Note: the PDK is modified. The flow below ran on ASAP7 with modified .lib files, in which the cells' delays, pin capacitances and power were randomly rescaled. The results are therefore not those of the original ASAP7. The other PDK files (.lef, .gds, wire RC) are unchanged.

--- src/rtl/pe_drv_pkg.sv ---
// Shared types and defaults for the PE_64 stream driver.
package pe_drv_pkg;
  localparam int DEF_A_W     = 8;
  localparam int DEF_B_W     = 19;
  localparam int DEF_D_W     = 19;
  localparam int DEF_SHIFT_W = 5;
  localparam int DEF_LEN_W   = 8;

  // Cycles after RST during which err_spurious may flag returns that were
  // already in the PE pipeline when the tile was abandoned.
  localparam int PIPE_FLUSH  = 4;

  typedef enum logic [1:0] {
    IDLE   = 2'd0,
    STREAM = 2'd1,
    DRAIN  = 2'd2
  } drv_state_e;
endpackage

--- src/rtl/pe_stream_driver.sv ---
// Transmit-side feeder for one PE_64: latches a tile config, forwards the
// operand stream with one cycle of latency, flips the double-buffer select
// once per tile and counts PE returns to detect the end of the tile.
// Build option: PE_DRV_ZERO_BUBBLE_EN zeroes a/b/d on non-beat cycles;
// without it a/b/d hold the last transmitted beat.
module pe_stream_driver
  import pe_drv_pkg::*;
#(
  parameter int A_W     = DEF_A_W,
  parameter int B_W     = DEF_B_W,
  parameter int D_W     = DEF_D_W,
  parameter int SHIFT_W = DEF_SHIFT_W,
  parameter int LEN_W   = DEF_LEN_W
) (
  input  logic               CLK,
  input  logic               RST,
  input  logic               cfg_valid,
  output logic               cfg_ready,
  input  logic [LEN_W-1:0]   cfg_len,
  input  logic [SHIFT_W-1:0] cfg_shift,
  input  logic               host_valid,
  output logic               host_ready,
  input  logic [A_W-1:0]     host_a,
  input  logic [B_W-1:0]     host_b,
  input  logic [D_W-1:0]     host_d,
  output logic [A_W-1:0]     pe_in_a,
  output logic [B_W-1:0]     pe_in_b,
  output logic [D_W-1:0]     pe_in_d,
  output logic               pe_in_valid,
  output logic [SHIFT_W-1:0] pe_in_control_shift,
  output logic               pe_in_control_propagate,
  input  logic               pe_out_valid,
  output logic               done,
  output logic               err_spurious
);

  localparam logic [LEN_W-1:0] ONE = {{(LEN_W-1){1'b0}}, 1'b1};

  drv_state_e         state, state_nxt;
  logic [LEN_W-1:0]   len_q;
  logic [SHIFT_W-1:0] shift_q;
  logic [LEN_W-1:0]   beat_cnt;
  logic [LEN_W-1:0]   ret_cnt;
  logic               prop_reg;

  logic               cfg_fire;
  logic               host_fire;
  logic               last_beat;
  logic               ret_full;
  logic               ret_done;
  logic               spurious;

  assign cfg_fire  = cfg_ready & cfg_valid;
  assign host_fire = host_ready & host_valid;
  assign last_beat = host_fire && ((beat_cnt + ONE) == len_q);
  assign ret_full  = (ret_cnt == len_q);
  // The final return counts in the same cycle it arrives.
  assign ret_done  = ret_full || (pe_out_valid && ((ret_cnt + ONE) == len_q));
  assign spurious  = pe_out_valid && ((state == IDLE) || ret_full);

  // State register.
  always_ff @(posedge CLK) begin
    if (RST) state <= IDLE;
    else     state <= state_nxt;
  end

  // Next-state decode.
  always_comb begin
    state_nxt = state;
    case (state)
      IDLE:    if (cfg_valid && (cfg_len != '0)) state_nxt = STREAM;
      STREAM:  if (last_beat)                    state_nxt = DRAIN;
      DRAIN:   if (ret_done)                     state_nxt = IDLE;
      default:                                   state_nxt = IDLE;
    endcase
  end

  // Handshake readies come from the state register alone.
  always_comb begin
    cfg_ready  = 1'b0;
    host_ready = 1'b0;
    case (state)
      IDLE:    cfg_ready  = 1'b1;
      STREAM:  host_ready = 1'b1;
      default: ;
    endcase
  end

  // Tile config, double-buffer select and beat/return counters.
  always_ff @(posedge CLK) begin
    if (RST) begin
      len_q    <= '0;
      shift_q  <= '0;
      beat_cnt <= '0;
      ret_cnt  <= '0;
      prop_reg <= 1'b0;
    end else begin
      if (cfg_fire && (cfg_len != '0)) begin
        len_q    <= cfg_len;
        shift_q  <= cfg_shift;
        beat_cnt <= '0;
        ret_cnt  <= '0;
        prop_reg <= ~prop_reg;
      end else begin
        if (host_fire) beat_cnt <= beat_cnt + ONE;
        // Saturate at len so a stray return never wraps the counter.
        if (pe_out_valid && (state != IDLE) && !ret_full) ret_cnt <= ret_cnt + ONE;
      end
    end
  end

  // PE input register bank: one-cycle forward of each accepted beat.
  always_ff @(posedge CLK) begin
    if (RST) begin
      pe_in_a                 <= '0;
      pe_in_b                 <= '0;
      pe_in_d                 <= '0;
      pe_in_valid             <= 1'b0;
      pe_in_control_shift     <= '0;
      pe_in_control_propagate <= 1'b0;
    end else begin
      pe_in_valid <= host_fire;
      if (host_fire) begin
        pe_in_a                 <= host_a;
        pe_in_b                 <= host_b;
        pe_in_d                 <= host_d;
        pe_in_control_shift     <= shift_q;
        pe_in_control_propagate <= prop_reg;
      end else begin
`ifdef PE_DRV_ZERO_BUBBLE_EN
        pe_in_a <= '0;
        pe_in_b <= '0;
        pe_in_d <= '0;
`endif
      end
    end
  end

  // Completion pulse and sticky spurious-return flag.
  always_ff @(posedge CLK) begin
    if (RST) begin
      done         <= 1'b0;
      err_spurious <= 1'b0;
    end else begin
      done <= (cfg_fire && (cfg_len == '0)) || ((state == DRAIN) && ret_done);
      if (spurious) err_spurious <= 1'b1;
    end
  end

endmodule

--- config.mk ---
export PLATFORM = asap7
export DESIGN_NAME = pe_stream_driver
export DESIGN_NICKNAME = d
export VERILOG_FILES = /design/src/rtl/pe_drv_pkg.sv /design/src/rtl/pe_stream_driver.sv
export SDC_FILE = /design/constraint.sdc
export NUM_CORES = 1
export LEC_CHECK = 0
export ABC_AREA = 1
export BC_NLDM_LIB_FILES = /design/modified/asap7sc7p5t_AO_RVT_FF_nldm_211120.lib /design/modified/asap7sc7p5t_INVBUF_RVT_FF_nldm_220122.lib /design/modified/asap7sc7p5t_OA_RVT_FF_nldm_211120.lib /design/modified/asap7sc7p5t_SIMPLE_RVT_FF_nldm_211120.lib /design/modified/asap7sc7p5t_SEQ_RVT_FF_nldm_220123.lib
export BUFFER_PORTS_ARGS = -buffer_cell BUFx2_ASAP7_75t_R
export CORE_UTILIZATION = 40
export CORNER = BC
export DETAILED_ROUTE_END_ITERATION = 12
export GPL_TIMING_DRIVEN = 0
export SYNTH_ARGS = -nofsm -noshare
export SYNTH_HDL_FRONTEND = slang
export SYNTH_SLANG_ARGS = --single-unit
--- constraint.sdc ---
# times in ps, capacitances in fF
create_clock -name CLK -period 370 [get_ports CLK]
set_input_delay 37 -clock CLK [delete_from_list [all_inputs] [get_ports CLK]]
set_output_delay 37 -clock CLK [all_outputs]
set_load 3 [all_outputs]
--- asap7_excerpts/config.mk ---
# Some lines of asap7/config.mk
# The design's config.mk overrides what is set with ?=.
export DONT_USE_CELLS          = *x1p*_ASAP7* *xp*_ASAP7*
export DONT_USE_CELLS          += SDF* ICG*
export IO_PLACER_H             ?= M4
export IO_PLACER_V             ?= M5
export PLACE_DENSITY ?= 0.60
export MIN_ROUTING_LAYER       ?= M2
export MIN_CLK_ROUTING_LAYER   ?= M4
export MAX_ROUTING_LAYER       ?= M7
--- asap7_excerpts/tech.lef ---
# Some lines of asap7/lef/asap7_tech_1x_201209.lef
LAYER M1
  TYPE ROUTING ;
  DIRECTION VERTICAL ;
  PITCH 0.036 ;
  WIDTH 0.018 ;
END M1
LAYER M2
  TYPE ROUTING ;
  DIRECTION HORIZONTAL ;
  WIDTH 0.018 ;
  PITCH 0.045 0.036 ;
END M2
LAYER M3
  TYPE ROUTING ;
  DIRECTION VERTICAL ;
  PITCH 0.036 ;
  WIDTH 0.018 ;
END M3
LAYER M4
  TYPE ROUTING ;
  DIRECTION HORIZONTAL ;
  PITCH 0.048 ;
  WIDTH 0.024 ;
END M4
LAYER M5
  TYPE ROUTING ;
  DIRECTION VERTICAL ;
  PITCH 0.048 ;
  WIDTH 0.024 ;
END M5
LAYER M6
  TYPE ROUTING ;
  DIRECTION HORIZONTAL ;
  PITCH 0.064 ;
  WIDTH 0.032 ;
END M6
LAYER M7
  TYPE ROUTING ;
  DIRECTION VERTICAL ;
  PITCH 0.064 ;
  WIDTH 0.032 ;
  TYPE ROUTING ;
  DIRECTION VERTICAL ;
END M7
# Some lines of asap7/lef/asap7sc7p5t_28_R_1x_220121a.lef
SITE asap7sc7p5t
  CLASS CORE ;
  SIZE 0.054 BY 0.270 ;
END asap7sc7p5t
--- asap7_excerpts/setRC.tcl ---
# Some lines of asap7/setRC.tcl
# Resistance in kohm and capacitance in fF, per um of wire. Final timing uses extracted values instead.
set_layer_rc -layer M2 -resistance 4.62311E-02 -capacitance 1.84542E-01
set_layer_rc -layer M3 -resistance 3.63251E-02 -capacitance 1.53955E-01
set_layer_rc -layer M4 -resistance 2.03083E-02 -capacitance 1.89434E-01
set_layer_rc -layer M5 -resistance 1.93005E-02 -capacitance 1.71593E-01
set_layer_rc -layer M6 -resistance 1.18619E-02 -capacitance 1.76146E-01
set_layer_rc -layer M7 -resistance 1.25311E-02 -capacitance 1.47030E-01
set_wire_rc -signal -resistance 3.23151E-02 -capacitance 1.73323E-01
set_wire_rc -clock -resistance 5.13971E-02 -capacitance 1.44549E-01
--- asap7_excerpts/modified/cells.lib ---
/* Modified .lib (not the original ASAP7 values) */
/* Excerpt of the modified library that the flow read. Cells: for some kinds of gate, the type with
   the most instances after synthesis of run 1. Some cells of the worst setup path after layout of
   run 1 are included. Some of that path's arcs have their delay table, with only the index points
   near the path's slews and loads. The other tables are samples, cut to their first index points.
   All files have the units and conditions of the first. Everything else is left out. */
/* /design/modified/asap7sc7p5t_AO_RVT_FF_nldm_211120.lib (modified) */
library (asap7sc7p5t_AO_RVT_FF_nldm_211120) {
  delay_model : table_lookup;
  capacitive_load_unit (1,ff);
  leakage_power_unit : "1pW";
  time_unit : "1ps";
  voltage_unit : "1V";
  nom_voltage : 0.77;
  lu_table_template (delay_template_7x7_x1) {
    variable_1 : input_net_transition;
    variable_2 : total_output_net_capacitance;
  }
  cell (AO21x1_ASAP7_75t_R) {
    area : 0.08748;
    leakage_power () {
      value : 104.159;
    }
    pin (Y) {
      direction : output;
      function : "(A1 * A2) + (B)";
      timing () {
        related_pin : "A1";
        timing_sense : positive_unate;
        timing_type : combinational;
        cell_rise (delay_template_7x7_x1) {
          index_1 ("5, 10, 20");
          index_2 ("0.72, 1.44, 2.88");
          values ( \
            "13.7822, 16.3247, 20.8787", \
            "14.7635, 17.3102, 21.8581", \
            "16.3883, 18.9815, 23.5779" \
          );
        }
      }
    }
    pin (A1) {
      direction : input;
      capacitance : 0.458806;
    }
    pin (A2) {
      direction : input;
      capacitance : 0.469288;
    }
    pin (B) {
      direction : input;
      capacitance : 0.469503;
    }
  }
}
/* /design/modified/asap7sc7p5t_INVBUF_RVT_FF_nldm_220122.lib (modified) */
library (asap7sc7p5t_INVBUF_RVT_FF_nldm_211120) {
  lu_table_template (delay_template_7x7_x1) {
    variable_1 : input_net_transition;
    variable_2 : total_output_net_capacitance;
  }
  cell (BUFx2_ASAP7_75t_R) {
    area : 0.0729;
    leakage_power () {
      value : 107.853;
    }
    pin (Y) {
      direction : output;
      function : "A";
    }
    pin (A) {
      direction : input;
      capacitance : 0.450093;
    }
  }
  cell (BUFx3_ASAP7_75t_R) {
    area : 0.08748;
    pin (Y) {
      direction : output;
      function : "A";
      timing () {
        related_pin : "A";
        timing_sense : positive_unate;
        timing_type : combinational;
        cell_rise (delay_template_7x7_x1) {
          index_1 ("10, 20, 40");
          index_2 ("5.76, 11.52");
          values ( \
            "21.1973, 27.5658", \
            "24.4733, 30.7902", \
            "28.8726, 35.3003" \
          );
        }
      }
    }
    pin (A) {
      direction : input;
      capacitance : 0.54094;
    }
  }
  cell (INVx1_ASAP7_75t_R) {
    area : 0.04374;
    leakage_power () {
      value : 80.562;
    }
    pin (Y) {
      direction : output;
      function : "!A";
      timing () {
        related_pin : "A";
        timing_sense : negative_unate;
        timing_type : combinational;
        cell_rise (delay_template_7x7_x1) {
          index_1 ("20, 40, 80");
          index_2 ("1.44, 2.88");
          values ( \
            "14.2122, 19.7714", \
            "18.925, 26.3721", \
            "25.5719, 35.499" \
          );
        }
      }
    }
    pin (A) {
      direction : input;
      capacitance : 0.608507;
    }
  }
}
/* /design/modified/asap7sc7p5t_OA_RVT_FF_nldm_211120.lib (modified) */
library (asap7sc7p5t_OA_RVT_FF_nldm_211120) {
  lu_table_template (delay_template_7x7_x1) {
    variable_1 : input_net_transition;
    variable_2 : total_output_net_capacitance;
  }
  power_lut_template (power_template_7x7_x1) {
    variable_1 : input_transition_time;
    variable_2 : total_output_net_capacitance;
  }
  cell (OA21x2_ASAP7_75t_R) {
    area : 0.10206;
    leakage_power () {
      value : 146.807;
    }
    pin (Y) {
      direction : output;
      function : "(A1 * B) + (A2 * B)";
      timing () {
        related_pin : "A2";
        timing_sense : positive_unate;
        timing_type : combinational;
        cell_rise (delay_template_7x7_x1) {
          index_1 ("20, 40");
          index_2 ("1.44, 2.88, 5.76");
          values ( \
            "17.3869, 19.6661, 23.5974", \
            "20.7437, 23.0824, 27.0752" \
          );
        }
      }
      internal_power () {
        related_pin : "B";
        when : "(!A1 * A2)";
        rise_power (power_template_7x7_x1) {
          index_1 ("5, 10");
          index_2 ("1.44, 2.88, 5.76");
          values ( \
            "0.358182, 0.374758, 0.393229", \
            "0.348449, 0.363925, 0.383378" \
          );
        }
      }
    }
    pin (A1) {
      direction : input;
      capacitance : 0.463768;
    }
    pin (A2) {
      direction : input;
      capacitance : 0.486368;
    }
    pin (B) {
      direction : input;
      capacitance : 0.477241;
    }
  }
}
/* /design/modified/asap7sc7p5t_SIMPLE_RVT_FF_nldm_211120.lib (modified) */
library (asap7sc7p5t_SIMPLE_RVT_FF_nldm_250407) {
  lu_table_template (delay_template_7x7) {
    variable_1 : input_net_transition;
    variable_2 : total_output_net_capacitance;
  }
  power_lut_template (power_template_7x7) {
    variable_1 : input_transition_time;
    variable_2 : total_output_net_capacitance;
  }
  cell (AND2x2_ASAP7_75t_R) {
    area : 0.08748;
    cell_leakage_power : 193.746;
    leakage_power () {
      value : 193.746;
    }
    pin (Y) {
      direction : output;
      function : "(A * B)";
      timing () {
        related_pin : "A";
        timing_sense : positive_unate;
        timing_type : combinational;
        cell_rise (delay_template_7x7) {
          index_1 ("5, 10");
          index_2 ("1.44, 2.88, 5.76");
          values ( \
            "17.885, 20.9474, 26.2301", \
            "19.0787, 22.1382, 27.414" \
          );
        }
      }
    }
    pin (A) {
      direction : input;
      capacitance : 0.424145;
    }
    pin (B) {
      direction : input;
      capacitance : 0.432758;
    }
  }
  cell (NAND2x1_ASAP7_75t_R) {
    area : 0.08748;
    cell_leakage_power : 108.074;
    leakage_power () {
      value : 108.074;
    }
    pin (Y) {
      direction : output;
      function : "(!A) + (!B)";
      timing () {
        related_pin : "A";
        timing_sense : negative_unate;
        timing_type : combinational;
        cell_rise (delay_template_7x7) {
          index_1 ("5, 10");
          index_2 ("0.72, 1.44, 2.88");
          values ( \
            "9.84877, 12.3916, 17.3346", \
            "11.9304, 14.4884, 19.465" \
          );
        }
      }
    }
    pin (A) {
      direction : input;
      capacitance : 1.14372;
    }
    pin (B) {
      direction : input;
      capacitance : 1.14538;
    }
  }
  cell (NOR2x1_ASAP7_75t_R) {
    area : 0.08748;
    cell_leakage_power : 114.682;
    leakage_power () {
      value : 114.682;
    }
    pin (Y) {
      direction : output;
      function : "(!A * !B)";
      internal_power () {
        related_pin : "B";
        rise_power (power_template_7x7) {
          index_1 ("5, 10");
          index_2 ("0.72, 1.44");
          values ( \
            "0.681849, 0.697607", \
            "0.66433, 0.677397" \
          );
        }
      }
    }
    pin (A) {
      direction : input;
      capacitance : 0.871552;
    }
    pin (B) {
      direction : input;
      capacitance : 0.883352;
    }
  }
  cell (NOR2x2_ASAP7_75t_R) {
    area : 0.1458;
    pin (Y) {
      direction : output;
      function : "(!A * !B)";
      timing () {
        related_pin : "B";
        timing_sense : negative_unate;
        timing_type : combinational;
        cell_fall (delay_template_7x7) {
          index_1 ("10, 20, 40");
          index_2 ("2.88, 5.76, 11.52");
          values ( \
            "7.90059, 10.9321, 16.8087", \
            "9.93558, 13.5422, 19.5039", \
            "12.5991, 17.3143, 24.7023" \
          );
        }
      }
    }
    pin (A) {
      direction : input;
      capacitance : 1.68665;
    }
    pin (B) {
      direction : input;
      capacitance : 1.78126;
    }
  }
  cell (OR4x1_ASAP7_75t_R) {
    area : 0.10206;
    cell_leakage_power : 89.46;
    leakage_power () {
      value : 89.46;
    }
    pin (Y) {
      direction : output;
      function : "(A) + (B) + (C) + (D)";
      timing () {
        related_pin : "A";
        timing_sense : positive_unate;
        timing_type : combinational;
        cell_rise (delay_template_7x7) {
          index_1 ("5, 10, 20");
          index_2 ("0.72, 1.44, 2.88");
          values ( \
            "10.6732, 12.877, 17.0099", \
            "12.1983, 14.4047, 18.5497", \
            "14.3005, 16.5508, 20.7312" \
          );
        }
      }
    }
    pin (A) {
      direction : input;
      capacitance : 0.643791;
    }
    pin (B) {
      direction : input;
      capacitance : 0.601372;
    }
    pin (C) {
      direction : input;
      capacitance : 0.600087;
    }
    pin (D) {
      direction : input;
      capacitance : 0.617834;
    }
  }
  cell (XOR2x2_ASAP7_75t_R) {
    area : 0.16038;
    cell_leakage_power : 212.922;
    leakage_power () {
      value : 212.922;
    }
    pin (Y) {
      direction : output;
      function : "(A * !B) + (!A * B)";
      timing () {
        related_pin : "A";
        timing_sense : non_unate;
        timing_type : combinational;
        cell_rise (delay_template_7x7) {
          index_1 ("5, 10, 20");
          index_2 ("1.44, 2.88, 5.76");
          values ( \
            "18.542, 20.6172, 24.1497", \
            "19.7198, 21.7983, 25.3302", \
            "21.7682, 23.8484, 27.3825" \
          );
        }
      }
    }
    pin (A) {
      direction : input;
      capacitance : 0.806619;
    }
    pin (B) {
      direction : input;
      capacitance : 0.876209;
    }
  }
}
/* /design/modified/asap7sc7p5t_SEQ_RVT_FF_nldm_220123.lib (modified) */
library (asap7sc7p5t_SEQ_RVT_FF_nldm_220123) {
  lu_table_template (delay_template_7x7) {
    variable_1 : input_net_transition;
    variable_2 : total_output_net_capacitance;
  }
  power_lut_template (passive_power_template_7x1) {
    variable_1 : input_transition_time;
  }
  cell (DFFHQNx1_ASAP7_75t_R) {
    area : 0.2916;
    leakage_power () {
      value : 322.494;
    }
    pin (QN) {
      direction : output;
      function : "IQN";
      timing () {
        related_pin : "CLK";
        timing_sense : non_unate;
        timing_type : rising_edge;
        cell_fall (delay_template_7x7) {
          index_1 ("20, 40");
          index_2 ("1.44, 2.88");
          values ( \
            "43.2357, 49.4693", \
            "47.4706, 53.7028" \
          );
        }
      }
    }
    pin (CLK) {
      direction : input;
      capacitance : 0.438488;
      internal_power () {
        when : "(!D * !QN)";
        fall_power (passive_power_template_7x1) {
          index_1 ("5, 10");
          values ( \
            "0.927021, 0.919538" \
          );
        }
      }
    }
    pin (D) {
      direction : input;
      capacitance : 0.521934;
    }
    ff (IQN,IQNN) {
      clocked_on : "CLK";
      next_state : "!D";
    }
  }
}
# results with the modified .lib
Yosys cells after proc, flatten, opt, wreduce, memory -nomap -nowiden. Cells that the tools add are included.

Add/sub/neg operators: 2. Equality and inequality tests: 8. Bitwise logic cells: 3. Reductions and logical operators: 19. Muxes and demuxes: 6.

Operators with widths (number): 8-bit equality test (3); 8-bit by 1-bit adder with 8-bit output (second input constant) (2); 1-bit logical AND (9); 8-bit zero test (1); 8-bit nonzero test (1); 2-bit two-way mux (3); 2-bit one-hot mux with 3 select lines (1); 2-bit inequality test (second input constant) (2); 1-bit logical OR (3); 3-bit AND reduction (1); 1-bit bitwise AND (2); 2-bit by 1-bit equality test with 1-bit output (second input constant) (1); 2-bit equality test (second input constant) (1); 2-bit zero test (1); 1-bit two-way mux (2); 2-bit by 1-bit inequality test with 1-bit output (second input constant) (1); 2-bit nonzero test (1); 2-bit OR reduction (1); 1-bit zero test (1); 1-bit NOT (1).

Register bits: 87. Word-level logic and storage cells: 52. Output and inout bits: 57.

Logic depth before layout (Yosys ltp). Gate-level depths: netlist of run 1.

Word-level depth: 6. Mapped depth: 11. Gate-level depth less buffers: 11.

Worst setup path after synthesis of run 1. No wires, ideal clock.

Kind: register -> register. From: register ret_cnt[0]. To: register ret_cnt[7]. Arrival: 172.9 ps. Cell stages (with the launch flop): 8. Period minus slack after synthesis: 189.0 ps. Setup time: 16.1 ps. Setup slack: 181.0 ps. Cells stage by stage: DFFHQNx1 -> NOR2x1 -> NAND2x2 -> OR2x2 -> NOR2x1 -> XNOR2x2 -> AND3x1 -> OA21x2.

Word-level cells in the longest chain between the ends: 3. Elaborated cells on any way between the ends: 4. Those cells by class: 1 x add/sub; 1 x eq/ne; 2 x reduce/logical.

RTL lines: start: declaration (RTL line pe_stream_driver.sv:43) `logic [LEN_W-1:0] ret_cnt;`; start signal: assignment (RTL line pe_stream_driver.sv:107) `if (pe_out_valid && (state != IDLE) && !ret_full) ret_cnt <= ret_cnt + ONE;`; parallel branches: the longest is 3 deep, another holds 8-bit by 1-bit adder with 8-bit output.

Parallel ways; which one is timed is not known. A chain may end at the register's enable or synchronous reset.

Worst setup path in the final report of run 1.
From: register state[1]. To: register pe_in_d[15].

Word-level cells in the longest chain between the ends: 3.

RTL lines: start: declaration (RTL line pe_stream_driver.sv:39) `drv_state_e state, state_nxt;`; start signal: assignment (RTL line pe_stream_driver.sv:64) `else state <= state_nxt;`; 2-bit by 1-bit equality test with 1-bit output (RTL line pe_stream_driver.sv:82) `case (state)`; 1-bit two-way mux (RTL line pe_stream_driver.sv:82); 1-bit bitwise AND (RTL line pe_stream_driver.sv:54) `assign host_fire = host_ready & host_valid;`; end signal: assignment (RTL line pe_stream_driver.sv:126) `pe_in_d <= host_d;`; end: declaration (RTL line pe_stream_driver.sv:28) `output logic [D_W-1:0] pe_in_d,`.

Every way passes these cells.

Cells and area after synthesis of run 1, for the excerpt's cell types.
Instances and area: OA21x2 (number 108, total area 11.022 sq um); DFFHQNx1 (number 87, total area 25.369 sq um); INVx1 (number 80, total area 3.499 sq um); NOR2x1 (number 43, total area 3.762 sq um); BUFx2 (number 25, total area 1.822 sq um); XOR2x2 (number 20, total area 3.208 sq um); AO21x1 (number 16, total area 1.400 sq um); NAND2x1 (number 11, total area 0.962 sq um); BUFx3 (number 8, total area 0.700 sq um); AND2x2 (number 7, total area 0.612 sq um); NOR2x2 (number 4, total area 0.583 sq um); OR4x1 (number 2, total area 0.204 sq um); types not in the excerpt (18) (number 68, total area 8.427 sq um); all cells (number 479, total area 61.571 sq um).

Worst setup path after layout of run 1, arc by arc. Extracted parasitics: loads include the wires, and delays are computed at the effective capacitance, not at the whole load.

Kind: register -> register. Launch clock arrival: 55.7 ps.

Arcs: DFFHQNx1 (pins CLK->QN, transitions rise->fall, wire delay to the input 0.0 ps, input transition 21.7 ps, output load 2.61 fF, cell delay 48.5 ps, output arrival 104.2 ps); INVx1 (pins A->Y, transitions fall->rise, wire delay to the input 0.2 ps, input transition 25.8 ps, output load 2.75 fF, cell delay 21.0 ps, output arrival 125.5 ps); NOR2x2 (pins B->Y, transitions rise->fall, wire delay to the input 0.2 ps, input transition 27.5 ps, output load 5.24 fF, cell delay 13.7 ps, output arrival 139.3 ps); INVx2 (pins A->Y, transitions fall->rise, wire delay to the input 1.3 ps, input transition 19.8 ps, output load 1.84 fF, cell delay 11.1 ps, output arrival 151.7 ps); NOR2x2 (pins B->Y, transitions rise->fall, wire delay to the input 0.1 ps, input transition 13.3 ps, output load 8.53 fF, cell delay 13.7 ps, output arrival 165.5 ps); INVx2 (pins A->Y, transitions fall->rise, wire delay to the input 1.6 ps, input transition 24.8 ps, output load 1.94 fF, cell delay 12.3 ps, output arrival 179.3 ps); BUFx3 (pins A->Y, transitions rise->rise, wire delay to the input 0.1 ps, input transition 14.8 ps, output load 7.81 fF, cell delay 24.7 ps, output arrival 204.1 ps); BUFx2 (pins A->Y, transitions rise->rise, wire delay to the input 1.0 ps, input transition 23.5 ps, output load 7.09 fF, cell delay 30.3 ps, output arrival 235.4 ps); OA21x2 (pins A2->Y, transitions rise->rise, wire delay to the input 1.9 ps, input transition 31.1 ps, output load 0.67 fF, cell delay 18.0 ps, output arrival 255.3 ps).

Arrival: 255.3 ps. Required time: 418.8 ps. Setup slack: 163.5 ps.

# results with the modified .lib
==> impl_metrics.csv, run 1 <==
group,metric,value,unit
placement,dp.cells,689,
hold_path,hold_path_class,"primary input to register",
cts,cts_setup_buffers,0,
placement,placed_cell_area,72.9,um2
floorplan,die_h,14.4,um
sta,relSlewSlack,0.839,
sta,rsz0062_at_grt,"no",
synthesis,synth_seq_cells,87,
critical_path,slowest_delay,49,ps
critical_path,path_depth,8,
cts,cts_tree,"done",
critical_path,cp-startpoint,"state[1]$_SDFFE_PP0P_",
critical_path,endpoint_kind,"register",
synthesis,synth_xor_area_frac,0.0732,
global_routing,grt_pass1_vias,4516,
critical_path,slowest_stage,"DFFHQNx1",
sta,slew_viol_final,0,
floorplan,rows,45,
synthesis,syn_inst,479,
sta,setup_violations,0,
critical_path,reg2reg_depth,8,
critical_path,cp_data_arrival_time,255,ps
cts,clk_latency,56,ps
synthesis,ys_seq_area_frac,0.412,
synthesis,synth_comb_area_leader,"compound AO/OA/AOI/OAI gates",
floorplan,num_io_pins,121,
critical_path,r2r-end,"pe_in_d[15]$_SDFFE_PP0P_",
detailed_routing,m2Wirelength,494,um
floorplan,die_area,208,um2
power_and_ir_drop,ir_worst_vdd,3.67,mV
synthesis,synth_compound_area_frac,0.274,
detailed_routing,m3WireLength,603,um
global_routing,grt_overflow_total,0,
finish,reg_top3,"pe_in_b: 19 flops, pe_in_d: 19 flops",
finish,syn_to_final_growth,26.9,%
synthesis,yosys_warnings,1,
critical_path,r2r-start,"state[1]$_SDFFE_PP0P_",
finish,finalNonFillerCells,754,
sta,fin_hold_ws,5.30,ps
detailed_routing,ant_nets,0,
critical_path,critPathKind,"register to register",
sta,post-route-period-util,0.558,
synthesis,netlist_area,61.6,um2
finish,multiInputGateArea,29.2,um2
critical_path,worstSetupStartpointType,"register",
synthesis,yosys.area_share.simple,0.127,
detailed_routing,first_pass_iters,3,
detailed_routing,wl_m4,142,um
synthesis,syn_area_per_cell,0.129,um2
placement,hpwl,989,um
global_routing,grt_pass1_wl,2.11,mm
synthesis,syn_nets,543,
global_routing,grt_max_degree,16,
power_and_ir_drop,cellLeakagePower,81.9,nW
detailed_routing,drtIter0Drc,60,
cts,h-tree-depth,3,
sta,worstMarginPinSlew,51.6,ps
detailed_routing,drt_wl_total,1.31,mm
detailed_routing,vias_per_cell,5.90,
sta,finalSetupTns,0,ps
critical_path,crit_end,"pe_in_d[15]$_SDFFE_PP0P_",
critical_path,crit_required,419,ps
sta,period_needed,207,ps
critical_path,crit_fanout,10,
critical_path,rrSetupSlack,163,ps
cts,cts_sinks,87,
sta,skew,2.63,ps
sta,fmax,4840,MHz
cts,cts-root-buf,"BUFx4",
finish,diodes,0,
cts,cts_buffers,9,
power_and_ir_drop,total_power,992,uW
critical_path,critPathTopFamily,"buffers and inverters",
critical_path,path_cells,"INVx1, NOR2x2, INVx2, NOR2x2, INVx2, BUFx3, BUFx2, OA21x2",
placement,place_congestion,0.556,
cts,clock_path_buffers,2,
floorplan,die_w,14.4,um
detailed_routing,vias,4451,
cts,ctsResizeCount,0,
detailed_routing,post_drt_wl_per_cell,1.73,um
finish,nets,723,
critical_path,crit_buf_inv,5,
finish,final_layout_size_suffix_gt1_frac,0.587,
cts,postCtsHoldBufs,46,
detailed_routing,drcViolationCount,0,
power_and_ir_drop,powerDensity,12700,nW/um2
sta,finalHoldViolCount,0,
floorplan,start_util,0.410,
finish,postLayoutCellArea,78.1,um2
synthesis,synth.distinct_cells,30,
placement,io_buffers,120,
synthesis,synth-adder-area-share,0,
cts,clkTransAtPathRegs,22,ps
global_routing,grt_usage,0.0793,
run,drv_cap,0,
run_status,run_status,"completed",
finish,seq_area,25.4,um2
floorplan,core_area,150,um2
finish,nFillCells,802,
cells in the final DEF (no fill, tap or decap), drive strengths merged, types with 16 or more instances in the layout:
cell    instances
BUF           217
OA21          108
INV            91
DFFHQN         87
NOR2           47
XOR2           21
AO21           16
worst min-delay path, delay by kind of cell:
kind,cells,cell delay (ps)
buf+inv,1,15
compound gates,2,24
through the flow:
stage / util / setup WS, ps
after floorplan: - / 181
after global placement: 0.485 / 160
after detailed placement: 0.485 / 159
after CTS: 0.518 / 163
after global routing: 0.520 / 153
final: 0.520 / 163
cells in the mapped netlist:
cell / instances / area share
AND2x2: 7 / 0.0099
AND2x4: 1 / 0.0024
AND3x1: 2 / 0.0028
AND3x4: 1 / 0.0033
AO21x1: 16 / 0.023
AO32x1: 1 / 0.0019
AOI21x1: 12 / 0.023
AOI22x1: 1 / 0.0024
BUFx2: 25 / 0.030
BUFx3: 8 / 0.011
BUFx4f: 1 / 0.0019
BUFx6f: 3 / 0.0071
DFFHQNx1: 87 / 0.41
INVx1: 80 / 0.057
INVx2: 4 / 0.0038
INVx3: 1 / 0.0012
INVx4: 1 / 0.0014
NAND2x1: 11 / 0.016
NAND2x2: 1 / 0.0024
NOR2x1: 43 / 0.061
NOR2x2: 4 / 0.0095
NOR3x1: 6 / 0.016
OA211x2: 12 / 0.023
OA21x2: 108 / 0.18
OAI21x1: 12 / 0.023
OR2x2: 1 / 0.0014
OR4x1: 2 / 0.0033
XNOR2x2: 7 / 0.018
XOR2x1: 1 / 0.0028
XOR2x2: 20 / 0.052
report_power, final:
group / total (mW) / switching (mW) / internal, mW
logic: 0.242 / 0.0783 / 0.164
registers: 0.495 / 0.0102 / 0.485
clock network: 0.255 / 0.118 / 0.137
layer usage:
metal / part of all wire / track usage / vias up
M7: 0 / 0 / -
M6: 0 / 0 / 0
M3: 0.46 / 0.151 / 216
M5: 0.049 / 0.0294 / 0
M1: - / - / 1865
M4: 0.11 / 0.0532 / 73
M2: 0.38 / 0.156 / 2297
worst min path at each step:
| stage | from | endpoint | slack (ps) | depth (start not counted) |
|---|---|---|---|---|
| 6_report | cfg_len[7] | len_q[7]$_SDFFE_PP0P_ | 5 | 3 |
| 5_1_grt | host_d[10] | pe_in_d[10]$_SDFFE_PP0P_ | 0.3 | 3 |
| 4_1_cts | cfg_len[3] | len_q[3]$_SDFFE_PP0P_ | 0.9 | 3 |
| 3_5_place_dp | pe_in_control_shift[0]$_SDFFE_PP0P_ | pe_in_control_shift[0]$_SDFFE_PP0P_ | 38 | 1 |
| 3_3_place_gp | pe_in_control_shift[0]$_SDFFE_PP0P_ | pe_in_control_shift[0]$_SDFFE_PP0P_ | 38 | 1 |
| 2_1_floorplan | pe_in_control_propagate$_SDFFE_PP0P_ | pe_in_control_propagate$_SDFFE_PP0P_ | 36 | 1 |
logic make-up (layout without fill, tap and decap cells):
family,Yosys count,after routing
flip-flops,87,87
AND/OR/NAND/NOR,79,79
buffers and inverters,123,308
AO/OA/AOI/OAI,162,162
XOR/XNOR,28,28
area by class of cell:
class / count / share of cell area
Clock inverter: 5 / 0.00616
Buffer: 37 / 0.0394
Tap cell: 90 / 0.0336
Timing Repair Buffer: 169 / 0.158
Clock buffer: 11 / 0.0142
Inverter: 86 / 0.0498
Sequential cell: 87 / 0.325
Multi-Input combinational cell: 269 / 0.374
Note: power is estimated with default switching activity, not from simulation.
==> inputs of run 2 (changes only) <==
Clock period 370 ps to 200 ps, I/O delays scaled along.
# results with the modified .lib
==> run 2 against run 1 <==
Effect of this change:
- fmax rose by 6.6%
- final area rose by 9.1%
- critical endpoint is now ret_cnt[7]$_SDFFE_PP0P_
- sequential share of layout area fell by 2.7 points
- critical path depth did not move
- first-iteration DRC count rose by 5.0%
- non-clock buffer count rose by 95
- setup slack got worse by 160 ps
- largest power group unchanged
==> impl_metrics.csv, run 2 (same netlist as run 1, synthesis figures left out) <==
group,metric,value,unit
detailed_routing,m2Wirelength,540,um
detailed_routing,drtIter0Drc,63,
sta,worstMarginPinSlew,40.3,ps
critical_path,crit_fanout,6,
power_and_ir_drop,ir_worst_vdd,7.07,mV
finish,final_cell_mix,"BUFx2, OA21x2, DFFHQNx1",
sta,finalSetupTns,0,ps
cts,cts_sinks,87,
detailed_routing,vias_per_cell,5.85,
finish,nFillCells,778,
detailed_routing,drcViolationCount,0,
critical_path,crit_required,249,ps
finish,final_layout_size_suffix_gt1_frac,0.642,
cts,h-tree-depth,3,
critical_path,worstSetupStartpointType,"register",
sta,rsz0062_at_grt,"yes",
global_routing,grt_pass1_vias,4831,
finish,final_common_cell,"BUFx2",
finish,finalNonFillerCells,849,
global_routing,grt_max_degree,16,
critical_path,endpoint_kind,"register",
placement,dp.cells,689,
sta,finalHoldViolCount,0,
detailed_routing,wl_m4,138,um
detailed_routing,m3WireLength,688,um
floorplan,die_area,208,um2
sta,setup_violations,0,
floorplan,rows,45,
global_routing,grt_pass1_wl,2.24,mm
sta,relSlewSlack,0.874,
critical_path,cp_data_arrival_time,243,ps
sta,fmax,5160,MHz
cts,cts_buffers,9,
detailed_routing,highest_layer,"M5",
detailed_routing,ant_nets,0,
sta,post-route-period-util,0.968,
sta,period_needed,194,ps
placement,place_congestion,0.556,
hold_path,hold_path_class,"primary input to register",
floorplan,die_w,14.4,um
finish,final_util,0.567,
cts,cts_tree,"done",
cts,clk_latency,56,ps
floorplan,core_area,150,um2
detailed_routing,drt_wl_total,1.43,mm
finish,diodes,0,
cts,clock_path_buffers,2,
finish,syn_to_final_growth,38.4,%
global_routing,grt_usage,0.0831,
cts,clkTransAtPathRegs,23,ps
power_and_ir_drop,total_power,1.91,mW
detailed_routing,post_drt_wl_per_cell,1.68,um
global_routing,grt_overflow_total,0,
sta,skew,2.69,ps
floorplan,die_h,14.4,um
critical_path,critPathKind,"register to register",
run,drv_cap,0,
placement,hpwl,989,um
placement,io_buffers,120,
power_and_ir_drop,powerDensity,22400,nW/um2
finish,nets,818,
cts,cts-root-buf,"BUFx4",
run_status,run_status,"completed",
detailed_routing,vias,4970,
power_and_ir_drop,cellLeakagePower,87.7,nW
finish,reg_top3,"pe_in_b: 19 flops, pe_in_d: 19 flops",
detailed_routing,first_pass_iters,3,
floorplan,start_util,0.410,
sta,slew_viol_final,0,
floorplan,num_io_pins,121,
run 2: cell types whose count changed in the layout (fill, tap and decap cells not counted), sizes merged:
| cell | previous run | this run |
|---|---|---|
| BUF | 217 | 312 |
run 2: worst paths after layout:
| kind | start | endpoint | slack, ps | cells after the start |
|---|---|---|---|---|
| min reg2reg | pe_in_control_shift[4]$_SDFFE_PP0P_ | pe_in_control_shift[4]$_SDFFE_PP0P_ | 38 | 1 |
| min | host_b[0] | pe_in_b[0]$_SDFFE_PP0P_ | 3 | 4 |
| max reg2reg | ret_cnt[2]$_SDFFE_PP0P_ | ret_cnt[7]$_SDFFE_PP0P_ | 6 | 8 |
| max | ret_cnt[2]$_SDFFE_PP0P_ | ret_cnt[7]$_SDFFE_PP0P_ | 6 | 8 |
run 2: stage by stage:
step,hold WS (ps),cell area [um2],setup slack [ps]
finish,3.26,85.2,6.30
global route,-0.532,85.2,-1.56
CTS,0.149,82.7,1.51
detailed placement,36.6,72.9,-8.42
global placement,36.5,72.9,-5.88
floorplan,23.2,61.6,11.0
run 2: critical path, cell delays in order (launching register included):
cell	delay (ps)
DFFHQNx1	42
BUFx4f	20
NOR2x1	11
NAND2x2	21
OR2x2	24
NOR2x1	12
XNOR2x2	18
AND3x1	21
OA21x2	14
run 2: repair_timing:
| item | CTS | global route |
|---|---|---|
| resized for setup | 1 | 5 |
| endpoints found under the setup margin | 40 | 44 |
| endpoints found under the hold margin | 65 | 29 |
| setup buffers | 1 | 3 |
| hold buffers | 111 | 29 |
| pin swaps | 0 | 1 |
run 2: where the power goes:
| group | internal, mW | switching, mW |
|---|---|---|
| Sequential | 0.897 | 0.0189 |
| Clock | 0.253 | 0.219 |
| Combinational | 0.361 | 0.156 |
run 2: metal layers:
layer / track usage / vias to the layer above
M1: - / 2055
M2: 0.166 / 2583
M3: 0.164 / 252
M4: 0.0470 / 80
M5: 0.0286 / 0
M6: 0 / 0
M7: 0 / -
run 2: final cells by class:
cell class                 instances  area, um2  area share
clock inverter                     5      0.481     0.00565
sequential                        87       25.4       0.298
clock buffer                      11       1.11      0.0130
inverter                          86       3.91      0.0459
tap                               90       2.62      0.0308
buffer                            37       3.13      0.0368
multi-input combinational        269       29.3       0.344
timing repair buffer             264       19.3       0.227
==> inputs of run 3 (changes only) <==
Settings changed: GPL_TIMING_DRIVEN 0 to default, HOLD_SLACK_MARGIN from default to 10.0.
Clock period 200 ps to 210 ps, I/O delays scaled along.
# results with the modified .lib
==> run 3 against run 2 <==
Effect of this change:
- non-clock buffer count is 13 higher
- flip-flop and latch count is the same
- hold slack improved by 9.0 ps
- final area rose by 0.79%
- first-iteration DRC count grew 62%
- register-to-register slack better by 5 ps
==> impl_metrics.csv, run 3 (same netlist as run 1, synthesis figures left out) <==
group,metric,value,unit
cts,clkTransAtPathRegs,23,ps
placement,io_buffers,120,
sta,relSlewSlack,0.803,
floorplan,start_util,0.410,
critical_path,cp-startpoint,"state[0]$_SDFFE_PP0P_",
placement,hpwl,921,um
critical_path,slowest_delay,52,ps
cts,cts_tree,"done",
global_routing,grt_usage,0.0829,
critical_path,endpoint_kind,"register",
run_status,run_status,"completed",
critical_path,crit_buf_inv,2,
global_routing,grt_max_degree,33,
finish,syn_to_final_growth,39.5,%
detailed_routing,first_pass_iters,2,
hold_path,hold_path_startpoint,"cfg_len[1]",
detailed_routing,vias,4992,
hold_path,hold-path-cell-count,4,
cts,cts_buffers,9,
detailed_routing,drtIter0Drc,102,
global_routing,grt_pass1_wl,2.22,mm
sta,worstMarginPinSlew,63.0,ps
critical_path,slowest_stage,"DFFHQNx1",
power_and_ir_drop,ir_worst_vdd,5.71,mV
global_routing,grt_pass1_vias,4953,
cts,cts_sinks,87,
floorplan,die_area,208,um2
detailed_routing,m3WireLength,673,um
finish,diodes,0,
finish,reg_top3,"pe_in_b: 19 flops, pe_in_d: 19 flops",
hold_path,hold_path_class,"primary input to register",
cts,clock_path_buffers,2,
sta,finalSetupTns,0,ps
power_and_ir_drop,cellLeakagePower,88.5,nW
sta,slew_viol_final,0,
cts,clk_latency,57,ps
sta,fmax,5030,MHz
power_and_ir_drop,powerDensity,21000,nW/um2
critical_path,path_cells,"AND3x4, OAI21x1, BUFx3, NAND2x1, OA211x2, BUFx2",
critical_path,r2r-start,"state[0]$_SDFFE_PP0P_",
placement,preCtsSetupSlack,11.7,ps
floorplan,rows,45,
sta,rsz0062_at_grt,"no",
power_and_ir_drop,total_power,1.81,mW
detailed_routing,drcViolationCount,0,
critical_path,critPathKind,"register to register",
sta,finalHoldViolCount,0,
finish,final_cell_mix,"BUFx2, OA21x2, DFFHQNx1",
detailed_routing,ant_nets,0,
sta,post-route-period-util,0.947,
critical_path,crit_required,259,ps
detailed_routing,drt_wl_total,1.39,mm
critical_path,reg2reg_depth,6,
floorplan,die_w,14.4,um
detailed_routing,post_drt_wl_per_cell,1.62,um
detailed_routing,m2Wirelength,524,um
finish,final_util,0.572,
floorplan,die_h,14.4,um
sta,skew,3.62,ps
floorplan,core_area,150,um2
detailed_routing,vias_per_cell,5.79,
detailed_routing,wl_m4,133,um
cts,h-tree-depth,3,
sta,period_needed,199,ps
critical_path,crit_fanout,24,
finish,final_common_cell,"BUFx2",
run,drv_cap,0,
cts,cts-root-buf,"BUFx4",
global_routing,grt_overflow_total,0,
finish,final_layout_size_suffix_gt1_frac,0.646,
floorplan,num_io_pins,121,
critical_path,worstSetupStartpointType,"register",
placement,place_congestion,0.541,
critical_path,critPathTopFamily,"flip-flops",
sta,setup_violations,0,
sta,fin_ws,11.1,ps
critical_path,cp_data_arrival_time,248,ps
finish,nets,831,
critical_path,path_depth,6,
-- run 3: cell count changes in the layout (fill, tap and decap cells not counted), sizes merged --
cell	delta
BUF	+12
INV	+1
-- run 3: routing by layer --
layer	GRT usage	up-vias	share of wire
M3	0.163	271	0.48
M2	0.164	2566	0.38
M4	0.0447	74	0.095
M6	0	0	0
M1	-	2081	-
M5	0.0336	0	0.045
M7	0	-	0
-- run 3: power by group --
part / internal (mW) / switching (mW) / leakage (nW)
logic: 0.354 / 0.150 / 56.3
clock network: 0.222 / 0.207 / 1.87
registers: 0.855 / 0.0174 / 30.4
total: 1.43 / 0.375 / 88.5
-- run 3: repair_timing --
item,CTS,global route
hold buffers,138,43
hold endpoints to repair,75,29
setup buffers,0,0
setup endpoints to repair,0,44
resized for setup,0,3
-- run 3: worst paths after layout --
kind                                               to  slack [ps]
hold / removal                  len_q[1]$_SDFFE_PP0P_          12
hold reg to reg   pe_in_control_shift[4]$_SDFFE_PP0P_          38
setup / recovery                len_q[0]$_SDFFE_PP0P_          11
setup reg to reg                len_q[0]$_SDFFE_PP0P_          11
-- run 3: area by class of cell --
cell class                      instances  area [um2]
Clock buffer                           10       0.991
Clock inverter                          6       0.525
Fill cell                             769        64.4
Inverter                               86        3.92
Multi-Input combinational cell        269        29.2
Sequential cell                        87        25.4
Tap cell                               90        2.62
Timing Repair Buffer                  314        23.2
-- run 3: per-stage QoR --
| step | cell area, um2 | hold slack, ps | cells |
|---|---|---|---|
| 2_1_floorplan | 61.6 | 24.2 | 479 |
| 3_3_place_gp | 71.1 | 37.5 | 665 |
| 3_5_place_dp | 71.1 | 37.6 | 665 |
| 4_1_cts | 82.7 | -21.3 | 819 |
| 5_1_grt | 85.9 | 9.41 | 862 |
| 6_report | 85.9 | 12.3 | 862 |
-- run 3: tightest hold or removal path: stages --
cell and delay, ps:
BUFx2 12, BUFx2 15, BUFx2 15, OA211x2 19
